**src/rtl/itcm_arb_pkg.sv**
```systemverilog
// ============================================================================
// Module      : itcm_arb_pkg
// Description : Shared definitions for the ITCM arbiter: default SRAM geometry
//               and the two-way round-robin grant function.
// Revision    : 1.0 - initial release
// ============================================================================
`default_nettype none

// Fallback SRAM geometry, used when defines.v has not already provided it.
`ifndef ITCM_RAM_AW
`define ITCM_RAM_AW 16
`endif
`ifndef ITCM_RAM_DW
`define ITCM_RAM_DW 32
`endif
`ifndef ITCM_RAM_MW
`define ITCM_RAM_MW 4
`endif

package itcm_arb_pkg;

    // Requester bit positions inside a two-bit request/grant vector.
    localparam int unsigned c_REQ_IFU = 0;
    localparam int unsigned c_REQ_LSU = 1;

    // Two-way round-robin pick. last_lsu = 1 means the LSU won the previous
    // arbitration, so the IFU wins a tie now (and vice versa).
    function automatic logic [1:0] rr_pick(input logic [1:0] req, input logic last_lsu);
        logic [1:0] gnt;
        gnt = 2'b00;
        case (req)
            2'b01:   gnt = 2'b01;
            2'b10:   gnt = 2'b10;
            2'b11:   gnt = last_lsu ? 2'b01 : 2'b10;
            default: gnt = 2'b00;
        endcase
        return gnt;
    endfunction

endpackage

`default_nettype wire

```
**src/rtl/itcm_arb_rr_arb2.sv**
```systemverilog
// ============================================================================
// Module      : rr_arb2
// Description : Two-way round-robin arbiter with its last-grant pointer.
//               Bit 0 is the IFU, bit 1 the LSU.
// Revision    : 1.0 - initial release
// ============================================================================
`default_nettype none

module rr_arb2
    import itcm_arb_pkg::*;
(
    input  logic       clk,
    input  logic       rst,
    input  logic [1:0] req,
    input  logic       upd,
    output logic [1:0] gnt
);

    // 1 = LSU won last; reset to IFU so the LSU wins the first tie.
    logic r_last_lsu;

    // Pointer only moves when a grant is actually taken by its requester.
    always_ff @(posedge clk) begin
        if (rst) begin
            r_last_lsu <= 1'b0;
        end else if (upd) begin
            r_last_lsu <= gnt[c_REQ_LSU];
        end
    end

    // Grant is purely a function of current requests and the pointer.
    always_comb begin
        gnt = rr_pick(req, r_last_lsu);
    end

endmodule

`default_nettype wire

```
**src/rtl/itcm_arb.sv**
```systemverilog
// ============================================================================
// Module      : itcm_arb
// Description : Arbitrates the IFU (read-only) and LSU ports onto a single
//               ITCM SRAM port, one access per cycle, response owed to the
//               accepted requester in the following cycle(s).
// Revision    : 1.0 - initial release
// ============================================================================
`default_nettype none

module itcm_arb
    import itcm_arb_pkg::*;
#(
    parameter int AW = `ITCM_RAM_AW,
    parameter int DW = `ITCM_RAM_DW,
    parameter int MW = `ITCM_RAM_MW
) (
    input  logic          clk,
    input  logic          rst,
    // IFU request / response
    input  logic          ifu_req_valid,
    output logic          ifu_req_ready,
    input  logic [AW-1:0] ifu_req_addr,
    output logic          ifu_rsp_valid,
    input  logic          ifu_rsp_ready,
    output logic [DW-1:0] ifu_rsp_rdata,
    // LSU request / response
    input  logic          lsu_req_valid,
    output logic          lsu_req_ready,
    input  logic          lsu_req_we,
    input  logic [AW-1:0] lsu_req_addr,
    input  logic [DW-1:0] lsu_req_wdata,
    input  logic [MW-1:0] lsu_req_wem,
    output logic          lsu_rsp_valid,
    input  logic          lsu_rsp_ready,
    output logic [DW-1:0] lsu_rsp_rdata,
    // SRAM port
    output logic          ram_we,
    output logic [AW-1:0] ram_addr,
    output logic [DW-1:0] ram_din,
    output logic [MW-1:0] ram_wem,
    input  logic [DW-1:0] ram_dout
);

    localparam logic [0:0] c_ST_IDLE = 1'b0;
    localparam logic [0:0] c_ST_RESP = 1'b1;
    localparam logic [0:0] c_OWN_IFU = 1'b0;
    localparam logic [0:0] c_OWN_LSU = 1'b1;

    logic [0:0]    r_state;
    logic [0:0]    w_state_nxt;
    logic [0:0]    r_owner;
    logic          r_owner_is_write;
    logic [DW-1:0] r_hold;
    logic          r_held;

    logic          w_owner_rsp_ready;
    logic          w_can_issue;
    logic [1:0]    w_gnt;
    logic          w_acc_ifu;
    logic          w_acc_lsu;
    logic          w_acc;
    logic [DW-1:0] w_rsp_data;

    // Handshake view of the outstanding response and the issue window.
    always_comb begin
        w_owner_rsp_ready = (r_owner == c_OWN_LSU) ? lsu_rsp_ready : ifu_rsp_ready;
        w_can_issue       = (r_state == c_ST_IDLE) ||
                            ((r_state == c_ST_RESP) && w_owner_rsp_ready);
        ifu_req_ready     = w_can_issue && w_gnt[c_REQ_IFU];
        lsu_req_ready     = w_can_issue && w_gnt[c_REQ_LSU];
        w_acc_ifu         = ifu_req_valid && ifu_req_ready;
        w_acc_lsu         = lsu_req_valid && lsu_req_ready;
        w_acc             = w_acc_ifu || w_acc_lsu;
        // SRAM data is only valid in the first response cycle; afterwards
        // the captured copy is replayed until the owner takes it.
        if (r_held) begin
            w_rsp_data = r_hold;
        end else if (r_owner_is_write) begin
            w_rsp_data = '0;
        end else begin
            w_rsp_data = ram_dout;
        end
    end

    rr_arb2 u_rr_arb2 (
        .clk (clk),
        .rst (rst),
        .req ({lsu_req_valid, ifu_req_valid}),
        .upd (w_acc),
        .gnt (w_gnt)
    );

    // State register.
    always_ff @(posedge clk) begin
        if (rst) begin
            r_state <= c_ST_IDLE;
        end else begin
            r_state <= w_state_nxt;
        end
    end

    // Next state: a new acceptance always lands in RESP (back-to-back).
    always_comb begin
        w_state_nxt = r_state;
        case (r_state)
            c_ST_IDLE: begin
                if (w_acc) begin
                    w_state_nxt = c_ST_RESP;
                end
            end
            c_ST_RESP: begin
                if (w_acc) begin
                    w_state_nxt = c_ST_RESP;
                end else if (w_owner_rsp_ready) begin
                    w_state_nxt = c_ST_IDLE;
                end
            end
            default: w_state_nxt = c_ST_IDLE;
        endcase
    end

    // Outputs: response toward the owner only, SRAM port only on acceptance.
    always_comb begin
        ifu_rsp_valid = 1'b0;
        lsu_rsp_valid = 1'b0;
        ifu_rsp_rdata = '0;
        lsu_rsp_rdata = '0;
        ram_we        = 1'b0;
        ram_addr      = '0;
        ram_din       = '0;
        ram_wem       = '0;
        if (r_state == c_ST_RESP) begin
            if (r_owner == c_OWN_LSU) begin
                lsu_rsp_valid = 1'b1;
                lsu_rsp_rdata = w_rsp_data;
            end else begin
                ifu_rsp_valid = 1'b1;
                ifu_rsp_rdata = w_rsp_data;
            end
        end
        if (w_acc_lsu) begin
            ram_we   = lsu_req_we;
            ram_addr = lsu_req_addr;
            ram_din  = lsu_req_wdata;
            ram_wem  = lsu_req_wem;
        end else if (w_acc_ifu) begin
            ram_addr = ifu_req_addr;
        end
    end

    // Owner bookkeeping and the stalled-response hold register.
    always_ff @(posedge clk) begin
        if (rst) begin
            r_owner          <= c_OWN_IFU;
            r_owner_is_write <= 1'b0;
            r_hold           <= '0;
            r_held           <= 1'b0;
        end else if (w_acc) begin
            r_owner          <= w_acc_lsu ? c_OWN_LSU : c_OWN_IFU;
            r_owner_is_write <= w_acc_lsu && lsu_req_we;
            r_held           <= 1'b0;
        end else if ((r_state == c_ST_RESP) && !w_owner_rsp_ready && !r_held) begin
            r_hold           <= w_rsp_data;
            r_held           <= 1'b1;
        end
    end

endmodule

`default_nettype wire
```
**config.mk**
```make
export PLATFORM = asap7
export DESIGN_NAME = itcm_arb
export DESIGN_NICKNAME = d
export VERILOG_FILES = /design/src/rtl/itcm_arb_pkg.sv /design/src/rtl/itcm_arb_rr_arb2.sv /design/src/rtl/itcm_arb.sv
export SDC_FILE = /design/constraint.sdc
export NUM_CORES = 1
export LEC_CHECK = 0
export ABC_AREA = 1
export BUFFER_PORTS_ARGS = -buffer_cell BUFx2_ASAP7_75t_R
export CAP_MARGIN = 20
export CORE_UTILIZATION = 30
export CORNER = TC
export DETAILED_ROUTE_END_ITERATION = 7
export SYNTH_ARGS = -nofsm -noshare
export SYNTH_HDL_FRONTEND = slang
export SYNTH_HIERARCHICAL = 1
export SYNTH_MINIMUM_KEEP_SIZE = 0
export SYNTH_SLANG_ARGS = --single-unit
```
**constraint.sdc**
```tcl
# times in ps, capacitances in fF
create_clock -name clk -period 490 [get_ports clk]
set_input_delay 122.5 -clock clk [delete_from_list [all_inputs] [get_ports clk]]
set_output_delay 122.5 -clock clk [all_outputs]
set_load 10 [all_outputs]
```
# Word-level counts from Yosys, hierarchy flattened
# Cells that the tools add are included.
# op_classes
add_sub_neg,0
mul,0
n_div,0
magnitude_cmp,0
eq_ne,3
shifts,0
n_mux,23
n_bitwise,2
n_reduce_logical,14
# op_table
op,n
two-way mux 32 bit,7
two-way mux 16 bit,2
two-way mux 1 bit,10
logical AND 1 bit,8
case mux 2 bit (3 select lines),1
== test 2 bit (second input constant),2
two-way mux 4 bit,1
== test 2 x 1 -> 1 bit (second input constant),1
zero test 1 bit,2
logical OR 1 bit,2
two-way mux 2 bit,1
NOT 1 bit,2
case mux 1 bit (2 select lines),1
AND reduction 2 bit,1
OR reduction 2 bit,1
# totals
regBits,37
latchBits,0
ramBits,0
rom_bits,0
in_bits,107
out_inout_bits,121
wordCells,48
n_memories,0

# Logic depth before layout (Yosys ltp)
# Gate-level depths: netlist (run 1).
# logic_depth
ltp_word,8
ltp_mapped,8
mapped_depth_nobuf,7

# Modules after synthesis
# Netlist (run 1), hierarchy kept.
# modules_own_cells
mod,n_inst,cells_each,area_each_um2,seq_area_each_um2
itcm_arb,1,406,44.556,10.498
rr_arb2,1,9,0.962,0.292

# Worst setup path before layout (run 1)
# No wires, ideal clock.
# synth_timing
kind,input to output
start,in ifu_req_valid
end,out ram_addr[10]
arrival_ps,307.9
t_required_ps,367.5
slack_ps,59.6
path_stages,7
n_path_buf,1
path_cell_list,INVx2 -> OAI21x1 -> INVx1 -> NAND3x2 -> BUFx3 -> NAND2x1 -> OAI22x1
# synth_between
elab_cells_between_ends,10
classes_between,eq/ne: 3; mux: 3; reduce/logical: 4
# synth_rtl
item,line_no,rtl
from (decl),itcm_arb.sv:20,"input logic ifu_req_valid,"
== test 2 bit / == test 2 x 1 -> 1 bit (equally long branches),itcm_arb_pkg.sv:31,case (req)
case mux 2 bit (3 select lines) (*),itcm_arb_pkg.sv:31,
named net w_gnt[1],itcm_arb.sv:58,logic [1:0] w_gnt;
logical AND 1 bit (*),itcm_arb.sv:70,lsu_req_ready = w_can_issue && w_gnt[c_REQ_LSU];
logical AND 1 bit (*),itcm_arb.sv:72,w_acc_lsu = lsu_req_valid && lsu_req_ready;
two-way mux 16 bit (*),itcm_arb.sv:141,if (w_acc_lsu) begin
to (decl),itcm_arb.sv:38,"output logic [AW-1:0] ram_addr,"
# The timed path passes the listed nets; every way through them passes the cells marked *.

# Final worst setup path (run 1)
# layout_timing
start,in ifu_req_valid
end,out ram_addr[14]
# Same word-level chain as after synthesis.

==> metrics, run 1 <==
run status=completed; commonest non-fill, non-tap cell in the layout=BUFx2; MaxCap Viol Count=0; worst hold path endpoint=r_hold[14]; unrepaired setup endpoints after global routing=no; relative slew slack=32.3%; RR Startpoint=r_owner; fin nets=732; FMAX=2090 MHz; DRT Wirelength=1290 um; PortBufs=227; Max Root-Sink Buffers=2; Total Power=0.322 mW; Worst path depth=9; Root Buffer Master=BUFx4; Inserted Diodes=0; #FFs+latches synth=37; ratio of cells with drive above 1 in the final layout=57.0%; Max VDD drop=0.00115 V; Antenna Violating Nets Remaining=0; Critical Path RT=368 ps; via count=4165; critical path type=primary input to output port; Die H=14.3 um; first-pass GRT wire length=2020 um; Worst Path Buf+Inv=5; Tcrit/Tclk final=97.8%; P&R area growth vs syn=40.5%; Starting Density=30.6%; M3 wire length=562 um; Routability Congestion=0.594; most frequent CP cell=BUFx2; combinational share of power=48.6%; syn_area_per_cell=0.110 um^2; crit start category=primary input; reg-to-reg critical path endpoint=r_hold[4]; Power Dens Cells=5040 nW/um^2; DRT Pass-1 Iters=2; CTS clock-pin slew for the worst setup and hold paths=22 ps; CTS resizes=0; hold path depth=1; TNS Setup=0 ps; M2 wire length=506 um; Synth warnings=33; Total Routing Usage GR=7.47%; Netlist Area Pre-Place=45.5 um^2; # clock sinks=37; Sw Ratio=42.8%; Avg Vias per Cell=5.82; WL M4=150 um; # IOs=228; largest net degree at the start of global routing=46; Slowest-stage cell, CP=BUFx6f; P_leak=62.6 nW; Post-CTS Hold Fix Bufs=0; post-synthesis xor/xnor area fraction=0%; commonest non-fill, non-tap cells in the layout=BUFx2 (229), AND2x2 (91), INVx1 (58); CP Data Arrival Time=357 ps; Core Box Area=149 um^2; routed length per instance=1.81 um; die area=205 um^2; Remaining Overflow, GRT=0; Remaining DRCs=0; CTS tree=built; CP endpoint kind=output port; total CTS buffers=5; fin. max-slew vios=0; sequential area share after synthesis=23.7%; Net Count, Synth=522; Final Setup Violations=0; HPWL Detailed=1070 um; number of fill cells in the layout=803; compound-gate portion of the synthesized area=29.8%; Least-Margin Pin Slew=216 ps; vias in the first global route=4189; worst min-delay path class=flip-flop to flip-flop; crit path cell chain=BUFx2, INVx2, OAI21x1, INVx1, NAND3x2, BUFx6f, NOR2x1, AOI21x1, BUFx2; worst-path fanout max=35; share of power burned in registers=32.8%; NetSw=0.138 mW; Crit path max-delay family=buffers and inverters; max incr delay on CP=46 ps; P_int=0.184 mW; post-CTS setup buffers=0; post-synthesis adder-cell area fraction=0%; crit path time final=479 ps; Starting DRT DRC Count=65; hold path start=r_hold[14]; Clk Latency, worst-skew pair=54 ps; Hold Fails Final Rpt=0; cells on worst reg2reg path=8; largest family of logic cells by synthesized area=simple AND/OR/NAND/NOR gates; H-Tree Depth=2; Gate Count Post-Synth=415; Clock Skew=2.36 ps; flop2flop setup slack=177 ps; Clock Power Share=18.6%; Site Rows=45; die extent in x=14.3 um; simple-gate portion of the synthesized area=34.7%; Distinct cells, synth=21
-- per-stage QoR --
stage | cells | setup slack [ps] | util, % | hold WS [ps] | area (um^2)
6_report | 716 | 10.6 | 42.9 | 52.5 | 63.9
5_1_grt | 716 | 0.436 | 42.9 | 53.3 | 63.9
4_1_cts | 716 | 9.73 | 42.9 | 53.2 | 63.9
3_5_place_dp | 708 | 9.83 | 42.3 | 53.2 | 63.1
3_3_place_gp | 708 | 17.0 | 42.3 | 52.8 | 63.1
2_1_floorplan | 415 | 59.6 | - | 51.4 | 45.5
-- cell families after synthesis --
family | after synthesis
AND/OR/NAND/NOR | 163
AO/OA/AOI/OAI | 120
buffers and inverters | 95
flip-flops | 37
-- power by group through the flow --
stage | registers, mW | clock network [mW] | logic (mW)
2_1_floorplan | 0.108 | 0 | 0.124
3_3_place_gp | 0.109 | 0 | 0.157
3_5_place_dp | 0.110 | 0 | 0.158
4_1_cts | 0.106 | 0.0621 | 0.158
5_1_grt | 0.106 | 0.0646 | 0.163
6_report | 0.106 | 0.0601 | 0.157
-- cell usage after synthesis --
library cell  instances  area (um^2)
NOR2x1                1       0.0875
INVx2                 4        0.233
BUFx2                20         1.46
NAND3x2               3        0.875
OAI21x1              34         3.97
AND2x4               10         1.46
DFFHQNx1             37         10.8
AO21x1               32         2.80
AND2x2               91         7.96
NAND3x1               2        0.321
BUFx3                10        0.875
AOI21x1              37         4.32
OAI22x1              15         2.19
AOI211x1              1        0.175
NAND2x1              21         1.84
AND3x1               32         2.80
BUFx4f                2        0.233
INVx3                 1       0.0729
OA21x2                1        0.102
NAND2x2               3        0.437
INVx1                58         2.54
-- final cells by class --
| class | count | area, um^2 | share of cell area, % |
|---|---|---|---|
| Sequential cell | 37 | 10.8 | 16.9 |
| Timing Repair Buffer | 235 | 17.5 | 27.3 |
| Tap cell | 90 | 2.62 | 4.10 |
| Multi-Input combinational cell | 283 | 29.3 | 45.9 |
| Clock buffer | 8 | 0.860 | 1.35 |
| Inverter | 63 | 2.84 | 4.45 |
-- state kept, by name, summed over array words and instances, names as in the netlist --
signal / cells
r_hold: 32
r_held: 1
r_owner: 1
r_owner_is_write: 1
r_state: 1
u_rr_arb2/r_last_lsu: 1
-- worst max-delay path by stage --
stage                  startpoint           end  slack [ps]
floorplan           ifu_req_valid  ram_addr[10]          60
detailed placement  ifu_req_valid  ram_addr[14]          10
finish              ifu_req_valid  ram_addr[14]          11
global placement    ifu_req_valid  ram_addr[14]          17
CTS                 ifu_req_valid  ram_addr[14]          10
global route        ifu_req_valid  ram_addr[14]         0.4
-- worst register-to-register path, stage by stage, from the launching register on --
cell      delay, ps
DFFHQNx1         68
INVx2            21
NAND2x2          18
NAND3x2          22
INVx2            20
NAND2x2          11
BUFx3            46
AO21x1           80
AOI21x1          14
-- metal layers --
metal,track usage (%),share of wire (%),vias up
M1,-,-,1739
M2,16.2,39,2049
M3,14.3,43,284
M4,3.25,12,93
M5,2.69,5.8,0
M6,0,0,0
M7,0,0,-
(Power assumes the default switching activity.)
==> run 2, diff against run 1 <==
--- a/config.mk
+++ b/config.mk
@@ -8,9 +8,10 @@
 export ABC_AREA = 1
 export BUFFER_PORTS_ARGS = -buffer_cell BUFx2_ASAP7_75t_R
 export CAP_MARGIN = 20
-export CORE_UTILIZATION = 30
+export CORE_UTILIZATION = 49
 export CORNER = TC
 export DETAILED_ROUTE_END_ITERATION = 7
+export PLACE_DENSITY = 0.89
 export SYNTH_ARGS = -nofsm -noshare
 export SYNTH_HDL_FRONTEND = slang
 export SYNTH_HIERARCHICAL = 1
==> run 2 against run 1 <==
Final area did not move; sequential cell count did not move; combinational power is essentially flat; sequential share of layout area did not move; largest power group unchanged; non-clock buffer count up 3; first-iteration DRC count is 40% lower; wire length shrank 0.85%.
==> metrics, run 2 (synthesis gave the netlist of run 1 again) <==
run status=completed; die area=135 um^2; final worst setup slack=16.1 ps; worst min-delay path class=flip-flop to flip-flop; Root Buffer Master=BUFx2; combinational share of power=48.0%; routed length per instance=1.84 um; fin area=63.9 um^2; Post-DP Area=62.7 um^2; CTS clock-pin slew for the worst setup and hold paths=38 ps; post-layout util=70.4%; Routability Congestion=0.563; crit start category=flip-flop; Clock Power Share=20.3%; Post-CTS Hold Fix Bufs=0; Antenna Violating Nets Remaining=0; non-filler instance count after layout=699; Tcrit/Tclk final=96.7%; PortBufs=227; first-pass GRT wire length=2000 um; Clk Latency, worst-skew pair=53 ps; P_leak=63.5 nW; Cells after DPL=688; M2 wire length=411 um; DRT Pass-1 Iters=4; Avg Vias per Cell=6.23; MaxCap Viol Count=0; # clock sinks=37; ratio of cells with drive above 1 in the final layout=57.2%; crit path time final=474 ps; Starting Density=50.1%; Total Routing Usage GR=11.2%; vias in the first global route=4292; NetSw=0.140 mW; Sw Ratio=42.3%; commonest non-fill, non-tap cell in the layout=BUFx2; unrepaired setup endpoints after global routing=no; CP Data Arrival Time=351 ps; Clock Skew=5.37 ps; TNS Setup=0 ps; worst-path fanout max=32; Hold Fails Final Rpt=0; # IOs=228; Largest register FFs=32; Max VDD drop=0.00176 V; fin nets=735; fin. max-slew vios=0; die extent in x=11.6 um; Inserted Diodes=0; Die H=11.6 um; Critical Path RT=368 ps; HPWL Detailed=1070 um; Remaining DRCs=0; Remaining Overflow, GRT=0; Max Root-Sink Buffers=2; Least-Margin Pin Slew=222 ps; relative slew slack=30.5%; critical path type=flip-flop to output port; FMAX=2110 MHz; Core Box Area=90.8 um^2; WL M4=137 um; CTS tree=built; Final Setup Violations=0; P&R area growth vs syn=40.5%; largest net degree at the start of global routing=38; via count=4352; Starting DRT DRC Count=39; CP endpoint kind=output port; P_int=0.191 mW; DRT Wirelength=1280 um; share of power burned in registers=31.7%; Power Dens Cells=5180 nW/um^2; Site Rows=35; Top reg by flops=r_hold; commonest non-fill, non-tap cells in the layout=BUFx2 (233), AND2x2 (91), INVx1 (58); total CTS buffers=5; M3 wire length=597 um; H-Tree Depth=2; pre-CTS setup slack=5.72 ps
==> run 2: changes by cell type in the layout (fill, tap and decap cells not counted), sizes merged <==
| cell | before | now |
|---|---|---|
| BUF | 243 | 246 |
==> run 2: layer usage <==
layer | vias up | GRT usage (%) | share of wire, %
M1 | 1745 | - | -
M2 | 2120 | 22.1 | 32
M3 | 342 | 22.5 | 47
M4 | 145 | 3.67 | 11
M5 | 0 | 6.46 | 11
M6 | 0 | 0 | 0
M7 | - | 0 | 0
==> run 2: worst paths after layout <==
kind                                    end  cells past startpoint  slack, ps  startpoint
worst max-delay path            ram_addr[3]                      8         16     r_owner
worst min-delay path             r_hold[17]                      1         51  r_hold[17]
worst max register to register    r_hold[1]                      7        118     r_owner
worst min register to register   r_hold[17]                      1         51  r_hold[17]
==> run 2: cell type report <==
cell class,count,area [um^2]
Multi-Input combinational cell,283,29.3
Fill cell,526,26.9
Timing Repair Buffer,238,17.9
Sequential cell,37,10.8
Inverter,63,2.86
Tap cell,70,2.04
Clock buffer,8,0.991
==> run 2: what timing repair did <==
action,in CTS,in global routing
endpoints found under the hold margin,0,0
setup endpoints to repair,0,34
setup buffers,0,3
gates resized for setup,0,1
==> run 2: power by group through the flow <==
stage | registers (mW) | logic, mW | clock network (mW)
2_1_floorplan | 0.108 | 0.124 | 0
3_3_place_gp | 0.109 | 0.157 | 0
3_5_place_dp | 0.109 | 0.159 | 0
4_1_cts | 0.105 | 0.159 | 0.0681
5_1_grt | 0.105 | 0.164 | 0.0702
6_report | 0.105 | 0.159 | 0.0671
==> run 2: worst max-delay path: stages (launching register included) <==
cell	delay, ps
DFFHQNx1	71
INVx2	21
NAND2x2	18
NAND3x2	21
NAND3x2	38
BUFx24	39
NAND2x1	19
OAI22x1	14
BUFx2	44
==> run 2: metrics by stage <==
stage                     total power, mW  hold WS, ps
after global routing                0.340         53.5
after floorplan                     0.232         51.4
after global placement              0.265         52.7
after detailed placement            0.268         53.2
after CTS                           0.332         51.8
final                               0.331         51.2
==> run 3, diff against run 2 <==
==> constraint.sdc (replaced) <==
# times in ps, capacitances in fF
create_clock -name clk -period 490 [get_ports clk]
set_input_delay 24.5 -clock clk [delete_from_list [all_inputs] [get_ports clk]]
set_output_delay 24.5 -clock clk [all_outputs]
set_load 10 [all_outputs]
==> run 3 against run 2 <==
Clock skew shrank 0.74 ps; first-iteration DRC count grew 110%; utilization is 0.37 points lower; clock power increased by 19%; non-clock buffer count shrank 1; critical endpoint is now ram_addr[4].
==> metrics, run 3 (synthesis gave the netlist of run 1 again) <==
run status=completed; PortBufs=227; unrepaired setup endpoints after global routing=no; relative slew slack=25.5%; Critical Path RT=466 ps; CTS tree=built; MaxCap Viol Count=0; worst-path fanout max=35; Remaining DRCs=0; Global Route M2 Usage=22.3%; M4 Usage GRT=3.61%; Max Root-Sink Buffers=2; non-filler instance count after layout=698; register area=10.8 um^2; Antenna Violating Nets Remaining=0; Total Routing Usage GR=11.1%; commonest non-fill, non-tap cells in the layout=BUFx2 (239), AND2x2 (91), INVx1 (58); Hold Fails Final Rpt=0; CTS clock-pin slew for the worst setup and hold paths=38 ps; Max VDD drop=0.00211 V; Sw Ratio=41.3%; post-CTS setup buffers=0; via count=4407; Clk Latency, worst-skew pair=54 ps; RR Startpoint=r_owner; Inserted Diodes=0; area used by multi-input combinational logic=29.3 um^2; Crit path max-delay family=buffers and inverters; Routability Congestion=0.571; # IOs=228; Largest register FFs=32; P_leak=62.3 nW; vias in the first global route=4212; DRT Wirelength=1290 um; fin. max-slew vios=0; Avg Vias per Cell=6.31; Die H=11.6 um; GR Util M3=21.8%; HPWL Detailed=1050 um; most frequent CP cell=NAND3x2; routed length per instance=1.84 um; crit path time final=403 ps; Tcrit/Tclk final=82.3%; fin nets=734; max incr delay on CP=72 ps; Cells after DPL=683; P&R area growth vs syn=39.7%; final worst setup slack=86.7 ps; CTS resizes=0; Final Setup Violations=0; # clock sinks=37; Least-Margin Pin Slew=238 ps; TNS Setup=0 ps; die extent in x=11.6 um; Clock Power Share=23.3%; CP startpoint=r_owner; combinational share of power=45.6%; CP endpoint kind=output port; crit path cell chain=INVx2, NAND2x2, NAND3x2, NAND3x2, BUFx3, NAND2x1, OAI22x1, BUFx2; share of power burned in registers=31.1%; commonest non-fill, non-tap cell in the layout=BUFx2; Power Dens Cells=5380 nW/um^2; Slowest-stage cell, CP=DFFHQNx1; number of fill cells in the layout=506; busiest grt layer=M2; H-Tree Depth=2; critical path type=flip-flop to output port; crit start category=flip-flop; Core Box Area=90.8 um^2; hold path start=ram_dout[10]; NetSw=0.141 mW; worst min-delay path class=primary input to flip-flop; Total Power=0.342 mW; CP Data Arrival Time=379 ps; Starting Density=50.1%; Site Rows=35; WHS=2.21 ps; Starting DRT DRC Count=82; Remaining Overflow, GRT=0; pre-CTS setup slack=156 ps; Worst Path Buf+Inv=3; P_int=0.201 mW; DRT Pass-1 Iters=4; ratio of cells with drive above 1 in the final layout=57.2%; total CTS buffers=5; FMAX=2480 MHz; Top reg by flops=r_hold; Root Buffer Master=BUFx2; Clock Skew=4.64 ps; largest net degree at the start of global routing=46; first-pass GRT wire length=1980 um; die area=135 um^2
[run 3: cell types whose count changed in the layout (fill, tap and decap cells not counted), sizes merged]
cell	delta
BUF	-1
[run 3: final timing paths]
path	end	slack, ps	depth (start not counted)
max	ram_addr[4]	87	8
min	r_hold[10]	2	4
max reg2reg	u_rr_arb2/r_last_lsu	174	8
min reg2reg	r_hold[29]	51	1
[run 3: metrics by stage]
step                instance area [um^2]  utilization (%)
floorplan                           45.5                -
global placement                    61.9             68.1
detailed placement                  61.9             68.1
CTS                                 63.2             69.6
global route                        63.6             70.0
finish                              63.6             70.0
[run 3: cell type report]
cell class                 count  area share (%)
multi-input combinational    283            46.1
timing repair buffer         237            27.3
inverter                      63            4.47
sequential                    37            17.0
clock buffer                   8            1.90
tap                           70            3.21
[run 3: power groups by stage]
stage | clock network [mW] | logic, mW | registers (mW)
2_1_floorplan | 0 | 0.124 | 0.108
3_3_place_gp | 0 | 0.153 | 0.110
3_5_place_dp | 0 | 0.155 | 0.111
4_1_cts | 0.0804 | 0.156 | 0.106
5_1_grt | 0.0829 | 0.161 | 0.107
6_report | 0.0799 | 0.156 | 0.106
[run 3: timing repair]
item                       in CTS  in global routing
setup endpoints to repair       0                  0
hold endpoints to repair        2                  5
hold buffers                    2                  5
[run 3: per-layer routing]
metal / share of wire, % / wire length, um / vias up
M3: 46 / 585 / 338
M7: 0 / 0 / -
M2: 33 / 426 / 2178
M4: 10 / 132 / 148
M6: 0 / 0 / 0
M1: - / - / 1743
M5: 11 / 141 / 0
[run 3: tightest hold or removal path, stage by stage]
cell	delay, ps
BUFx2	15
AND3x1	15
INVx1	12
AOI21x1	11
